==> src/rtl/chiplib_riscv_plic_target.sv <==
// Per-hart PLIC target: priority arbitration, external interrupt line,
// claim handshake FSM and complete pulse generation toward the gateways.
module chiplib_riscv_plic_target #(
  parameter  int NumSrc    = 31,
  parameter  int PrioWidth = 3,
  localparam int IdW       = $clog2(NumSrc + 1)
) (
  input  logic                          clk,
  input  logic                          rst,
  input  logic [NumSrc-1:0]             src_pend,
  input  logic [NumSrc-1:0]             src_en,
  input  logic [NumSrc*PrioWidth-1:0]   src_prio,
  input  logic [PrioWidth-1:0]          threshold,
  output logic                          eip,
  input  logic                          claim_valid,
  output logic                          claim_ready,
  output logic                          resp_valid,
  output logic [IdW-1:0]                resp_id,
  input  logic                          complete_valid,
  input  logic [IdW-1:0]                complete_id,
  output logic [NumSrc-1:0]             src_claim,
  output logic [NumSrc-1:0]             src_complete
);

  typedef enum logic [1:0] {
    IDLE,
    ACK,
    SETTLE
  } state_e;

  state_e              state_q, state_d;
  logic [IdW-1:0]      best_id_q, best_id_d;
  logic                best_vld_q, best_vld_d;
  logic [IdW-1:0]      resp_id_q, resp_id_d;
  logic                resp_valid_q, resp_valid_d;
  logic [NumSrc-1:0]   src_claim_q, src_claim_d;
  logic [NumSrc-1:0]   src_complete_q, src_complete_d;

  logic [PrioWidth-1:0] cur_prio;
  logic [PrioWidth-1:0] win_prio;

  // Pick the highest-priority eligible source; strict compare keeps lowest ID on ties.
  always_comb begin
    best_id_d  = '0;
    best_vld_d = 1'b0;
    win_prio   = '0;
    cur_prio   = '0;
    for (int i = 0; i < NumSrc; i++) begin
      cur_prio = src_prio[i*PrioWidth +: PrioWidth];
      if (src_pend[i] && src_en[i] &&
          (cur_prio > threshold) && (cur_prio > win_prio)) begin
        win_prio   = cur_prio;
        best_id_d  = IdW'(i + 1);
        best_vld_d = 1'b1;
      end
    end
  end

  // Claim FSM: accept in Idle, strobe in Ack, let the pend drop settle.
  always_comb begin
    state_d      = state_q;
    resp_valid_d = 1'b0;
    resp_id_d    = resp_id_q;
    src_claim_d  = '0;
    unique case (state_q)
      IDLE: begin
        if (claim_valid) begin
          state_d      = ACK;
          resp_valid_d = 1'b1;
          resp_id_d    = best_id_q;
          for (int i = 0; i < NumSrc; i++) begin
            src_claim_d[i] = (best_id_q == IdW'(i + 1));
          end
        end
      end
      ACK:     state_d = SETTLE;
      SETTLE:  state_d = IDLE;
      default: state_d = IDLE;
    endcase
  end

  // Complete decode; IDs outside 1..NumSrc never match any bit.
  always_comb begin
    src_complete_d = '0;
    for (int i = 0; i < NumSrc; i++) begin
      src_complete_d[i] = complete_valid && src_en[i] &&
                          (complete_id == IdW'(i + 1));
    end
  end

  // State and output registers.
  always_ff @(posedge clk) begin
    if (rst) begin
      state_q        <= IDLE;
      best_id_q      <= '0;
      best_vld_q     <= 1'b0;
      resp_id_q      <= '0;
      resp_valid_q   <= 1'b0;
      src_claim_q    <= '0;
      src_complete_q <= '0;
    end else begin
      state_q        <= state_d;
      best_id_q      <= best_id_d;
      best_vld_q     <= best_vld_d;
      resp_id_q      <= resp_id_d;
      resp_valid_q   <= resp_valid_d;
      src_claim_q    <= src_claim_d;
      src_complete_q <= src_complete_d;
    end
  end

  assign claim_ready  = (state_q == IDLE);
  assign eip          = best_vld_q && claim_ready;
  assign resp_valid   = resp_valid_q;
  assign resp_id      = resp_id_q;
  assign src_claim    = src_claim_q;
  assign src_complete = src_complete_q;

endmodule

==> config.mk <==
export PLATFORM = ihp-sg13g2
export DESIGN_NAME = chiplib_riscv_plic_target
export DESIGN_NICKNAME = d
export VERILOG_FILES = /design/src/rtl/chiplib_riscv_plic_target.sv
export SDC_FILE = /design/constraint.sdc
export NUM_CORES = 1
export LEC_CHECK = 0
export BUFFER_PORTS_ARGS = -buffer_cell sg13g2_buf_2
export CAP_MARGIN = 20
export CORE_MARGIN = 35
export CORE_UTILIZATION = 30
export DETAILED_ROUTE_END_ITERATION = 6
export HOLD_SLACK_MARGIN = 0.15
export PLACE_DENSITY = 0.56
export SLEW_MARGIN = 5
export SYNTH_ARGS = -nofsm -noshare
export SYNTH_HDL_FRONTEND = slang
export SYNTH_SLANG_ARGS = --single-unit
==> constraint.sdc <==
create_clock -name clk -period 5.54 [get_ports clk]
set_input_delay 0 -clock clk [delete_from_list [all_inputs] [get_ports clk]]
set_output_delay 0 -clock clk [all_outputs]
set_load 0.01 [all_outputs]
==> results of run 1 <==
-- worst max-delay path, delay by kind of cell --
family	cells	cell delay (ps)
compound gates	19	2110
buf+inv	46	3490
mux	1	160
simple gates	6	650
-- path summary, 6_finish.rpt --
kind,start,endpoint,slack (ps),cells past startpoint
setup reg to reg,state_q[1],src_claim[1],4190,5
hold reg to reg,state_q[1],state_q[1],270,1
setup / recovery,src_prio[1],best_id_q[0],-770,72
hold / removal,complete_id[3],src_complete[5],190,3
-- timing repair --
item                                   CTS  global route
cloned                                   0             0
hold buffers                            68             4
gates resized for setup                 15            28
setup endpoints to repair                6             6
pin swaps                               43            56
endpoints found under the hold margin   50             2
setup buffers                           48            71
-- placed cells by master (no fill, tap or decap), types with 3 or more instances in the layout --
cell type,n
mux2_1,12
dfrbpq_1,76
nand3_1,50
a21oi_2,18
a221oi_1,36
nand2b_1,43
nor3_2,4
buf_8,8
dlygate4sd3_1,72
a21oi_1,156
and2_1,72
or4_1,3
tiehi,76
and3_1,41
buf_16,17
nor2_1,130
o21ai_1,138
a21o_1,48
nor2_2,4
nor3_1,37
nor2b_1,46
inv_1,97
nand4_1,18
nand2_1,176
buf_1,518
and4_1,14
nor4_1,9
mux2_2,3
nand3b_1,11
buf_2,270
or3_1,4
nor2b_2,5
a22oi_1,54
or2_1,21
buf_4,3
-- where the power goes --
group | internal, W | switching (W)
clock | 0.000435 | 0.000215
combinational | 0.000399 | 0.000463
sequential | 0.000768 | 0.0000105
total | 0.00160 | 0.000689
-- flip-flops by register name, indices dropped and copies added (netlist names) --
name / cells
src_claim: 31
src_complete: 31
best_id_q: 5
resp_id: 5
state_q: 2
best_vld_q: 1
resp_valid: 1
-- per-stage QoR --
stage | area (sq um) | TNS (ps) | setup slack [ps] | cells
finish | 24300 | -4240 | -765 | 2296
global route | 24300 | -6560 | -1240 | 2295
CTS | 23500 | -2340 | -416 | 2220
detailed placement | 21200 | -5810 | -986 | 2083
global placement | 21200 | -4350 | -738 | 2083
floorplan | 16600 | -1910 | -366 | 1497
-- layout make-up --
class / count / area [sq um] / share of cell area
Sequential cell: 76 / 3720 / 0.153
Antenna cell: 1 / 5.44 / 0.000224
Multi-Input combinational cell: 1158 / 11100 / 0.457
Inverter: 93 / 506 / 0.0208
Tie cell: 76 / 552 / 0.0227
Timing Repair Buffer: 871 / 7640 / 0.314
Clock buffer: 17 / 749 / 0.0308
Clock inverter: 4 / 21.8 / 0.000896
-- logic make-up after synthesis --
logic type | count (synthesis) | synth area share
buffers and inverters | 187 | 0.0820
other | 1 | 0.000454
muxes | 15 | 0.0170
and+or+nand+nor | 691 | 0.380
DFF | 76 | 0.233
AOI/OAI and AO/OA | 452 | 0.288
-- routing by layer --
layer	part of all wire	wire (um)	vias up	global-route usage
Metal3	0.46	27800	413	0.141
Metal4	0.048	2930	5	0.00254
Metal2	0.49	30100	5832	0.193
Metal5	0.00049	30	-	0
Metal1	-	-	6678	-
==> metrics.yaml, run 1 <==
die_height_um: 301
ys.flop_type: "dfrbpq_1"
drv_slew: 0
start_kind: "input pin"
fp.coreArea_sq_um: 52300
drv_fanout: 1
drtPass1Iterations: 5
layout_setup_ws_ps: -765
fill_cells: 3370
ant_nets: 0
rsz0062_at_grt: "true"
die_w_um: 301
cpMostUsedCell: "buf_1"
boundaryPins: 237
yosysUniqueCellTypes: 33
ir_worst_vdd_uv: 2320
final.period_utilization: 1.14
antenna_found_initial: 0
syn_area_sq_um: 16000
fin_nets: 2460
fin_skew_ps: 19.8
p_leak_nw: 1860
yosysMostFrequentCell: "nand2_1"
drc: 0
wl_per_cell_um: 26.5
start_util: 0.306
dpl.hpwl_um: 50500
status: "finished with violations"
slowest_stage: "a221oi_1"
syn_area_per_cell_sq_um: 11.2
viasPerCell: 5.63
areaGrowthSynthToFinish_pct: 51.9
vias: 12928
violations: "fanout limit, setup timing"
ys.warnings.count: 1
drv_cap: 0
synthTopCellsByArea: "dfrbpq_1 23%, a21oi_1 9.6%, nand2_1 8.0%"
drive_above_1_share: 0.147
hp-class: "in2reg"
wirelength_um: 60800
ctsHtreeMaxLevel: 4
arrival_ps: 6470
cts.sinks: 76
yosys-top-cells-count: "176 x nand2_1, 170 x a21oi_1, 138 x o21ai_1"
hold_viol_final: 0
ys_seq_area_frac: 0.233
cts_root_buf: "buf_8"
clkSlewWorstSetupHoldPaths_ps: 30
cp.required_ps: 5710
ys_ff_latch: 76
drt_iter0_markers: 614
grt_max_degree: 17
clk_path_buf_depth: 2
overflow: 0
grt_pass1_wl_um: 86400
fin_util: 0.465
dieArea_sq_um: 90500
power-per-cell-area_nw_per_um2: 94.4
grt_pass1_vias: 12477
min_period_ps: 6310
taps: 0
postSynthCellCount: 1422
path_class: "in2reg"
rows: 60
gr-usage-all-layers: 0.0831
relSlewSlack: 0.655
worstSetupEndpointType: "register"
holdWs_ps: 190
cts_made_buffers: 17
worst_slew_pin_slew_ps: 864
synth_area_leader_cell: "dfrbpq_1"
portBuffers: 236
yosysTopAreaCellShare: 0.233
worstPathMaxFanout: 8
max_stage_delay_ps: 220
fmax_mhz: 159
worstSkewPairLatency_ps: 310
power_w: 0.00229
cts_tree: "built"
finalSetupViolCount: 6
gp_congestion: 0.572
Note: power is estimated with default switching activity, not from simulation.
==> run 2: changes to the inputs <==
- CORE_UTILIZATION: 30 -> 50
- PLACE_DENSITY: 0.56 -> 0.83
- SKIP_LAST_GASP: unset -> 1
==> metrics.yaml, run 2 (synthesis gave the netlist of run 1 again) <==
power-per-cell-area_nw_per_um2: 95.4  # +1.1%
start_kind: "input pin"
violations: "fanout limit, setup timing"
grt_pass1_vias: 12856  # +3.0%
worstSetupEndpointType: "register"
viasPerCell: 6.20  # +10%
fin_nets: 2446  # -0.57%
cts_root_buf: "buf_8"
slowest_stage: "a221oi_1"
p_leak_nw: 610  # -67%
ir_worst_vdd_uv: 4790  # +110%
max_stage_delay_ps: 230  # about the same
grt_max_degree: 17  # unchanged
path_depth: 54  # -25%
cts_tree: "built"
cts.sinks: 76  # unchanged
hold_viol_final: 0  # unchanged
overflow: 0  # unchanged
hp-start: "src_prio[89]"
hold_depth: 5  # +2
hp-class: "in2reg"
rsz0062_at_grt: "true"
clkPwrFrac: 0.276  # -0.008
rr_startpoint: "state_q[1]"
clk_path_buf_depth: 2  # unchanged
rows: 46  # -23%
clkSlewWorstSetupHoldPaths_ps: 30  # about the same
gr-usage-all-layers: 0.126  # +0.0425
start_util: 0.515  # +0.209
path_class: "in2reg"
fp.coreArea_sq_um: 31000  # -41%
areaGrowthSynthToFinish_pct: 51.7
drt_iter0_markers: 1061  # +73%
fin_skew_ps: 10.1  # -9.71 ps
die_height_um: 249  # -17%
fmax_mhz: 154  # -3.0%
fill_cells: 1340  # -60%
final.period_utilization: 1.17  # +0.0355
cpMostUsedCell: "buf_2"
vias: 14147  # +9.4%
holdWs_ps: 184  # -6.52 ps
portBuffers: 236  # unchanged
status: "finished with violations"
seqPwrFrac: 0.336  # -0.004
pwr-share-comb: 0.388  # +0.012
ant_nets: 0  # unchanged
die_w_um: 249  # -17%
layout_setup_ws_ps: -962  # -197 ps
critical-path-top-delay-family: "compound AO/OA/AOI/OAI gates"
relSlewSlack: 0.717  # +0.0617
worst_slew_pin_slew_ps: 709  # -155 ps
wl_per_cell_um: 27.0  # +1.9%
drv_fanout: 1  # unchanged
drc: 0  # unchanged
r2r-end: "src_claim[13]"
instances_no_fill: 2281  # -0.65%
r2r_cells: 5  # unchanged
worstSkewPairLatency_ps: 300  # about the same
cp.required_ps: 5710  # about the same
dieArea_sq_um: 61900  # -32%
reg2reg_setup_slack_ps: 4090  # -100 ps
diodes: 0  # -1
cts_made_buffers: 17  # unchanged
internal_power_w: 0.00161  # +0.49%
gp_congestion: 0.584  # +2.2%
dpl.hpwl_um: 46100  # -8.7%
drv_cap: 0  # unchanged
swShare: 0.305  # +0.00430
worstPathMaxFanout: 6  # -2
min_to: "best_id_q[0]"
drv_slew: 0  # unchanged
cp_num_buf_inv: 17  # -63%
drtPass1Iterations: 5  # unchanged
grt_pass1_wl_um: 90500  # +4.7%
finalSetupViolCount: 6  # unchanged
antenna_found_initial: 0  # unchanged
ctsHtreeMaxLevel: 4  # unchanged
arrival_ps: 6670  # +200 ps
wirelength_um: 61600  # +1.3%
min_period_ps: 6500  # +197 ps
p_sw_w: 0.000706  # +2.5%
mostFrequentLayoutCells: "503 x buf_1, 274 x buf_2, 175 x nand2_1, 151 x a21oi_1, 138 x o21ai_1"
drive_above_1_share: 0.156  # +0.00923
taps: 0  # unchanged
dpl.cell_count: 2057  # -1.2%
boundaryPins: 237  # unchanged
layout_commonest_cell: "buf_1"
==> run 2: how the worst max path moves through the flow <==
stage / from / end / slack, ps
floorplan: src_prio[2] / best_id_q[2] / -370
global placement: threshold[1] / best_id_q[2] / -680
detailed placement: threshold[1] / best_vld_q / -960
CTS: src_prio[1] / best_id_q[4] / -370
global route: src_prio[1] / best_vld_q / -1300
finish: src_prio[1] / best_vld_q / -960
==> run 2: layout make-up <==
cell class / count / area [sq um] / share of cell area
Clock buffer: 17 / 749 / 0.0309
Clock inverter: 4 / 21.8 / 0.000897
Inverter: 93 / 508 / 0.0209
Multi-Input combinational cell: 1158 / 11200 / 0.460
Sequential cell: 76 / 3720 / 0.153
Tie cell: 76 / 552 / 0.0227
Timing Repair Buffer: 857 / 7550 / 0.311
==> run 2: worst register-to-register path: stages (launching register included) <==
cell and delay [ps]:
dfrbpq_1 180, nor2_1 130, nand2_1 230, nor3_1 320, nand3b_1 290, nor2_1 150
==> run 2: metrics by stage <==
step / TNS (ps) / worst slack, ps / total power, W / instance area, sq um / util
2_1_floorplan: -1910 / -366 / 0.00125 / 16600 / -
6_report: -5660 / -962 / 0.00232 / 24300 / 0.782
3_3_place_gp: -3920 / -677 / 0.00150 / 21000 / 0.678
5_1_grt: -7710 / -1300 / 0.00243 / 24300 / 0.782
3_5_place_dp: -5700 / -959 / 0.00153 / 21000 / 0.678
4_1_cts: -2110 / -366 / 0.00225 / 24100 / 0.775
==> run 2: repair_timing <==
action                     4_1_cts  5_1_grt
pin swaps                       62       59
hold buffers                    67        0
setup endpoints to repair        6        6
resized for setup               42       21
gates cloned                     0        0
hold endpoints to repair        41        0
setup buffers                  122       21
==> run 2: layer usage <==
layer	wire length, um	share of wire	global-route usage
Metal2	29600	0.48	0.322
Metal3	24200	0.39	0.176
Metal4	7670	0.12	0.0206
Metal5	51	0.00083	0
==> run 2: power by group through the flow <==
stage	Combinational, W	Clock, W	Sequential, W
final	0.000899	0.000639	0.000778
after global routing	0.000978	0.000669	0.000780
after CTS	0.000838	0.000639	0.000778
after global placement	0.000719	0	0.000784
after detailed placement	0.000743	0	0.000785
after floorplan	0.000470	0	0.000781
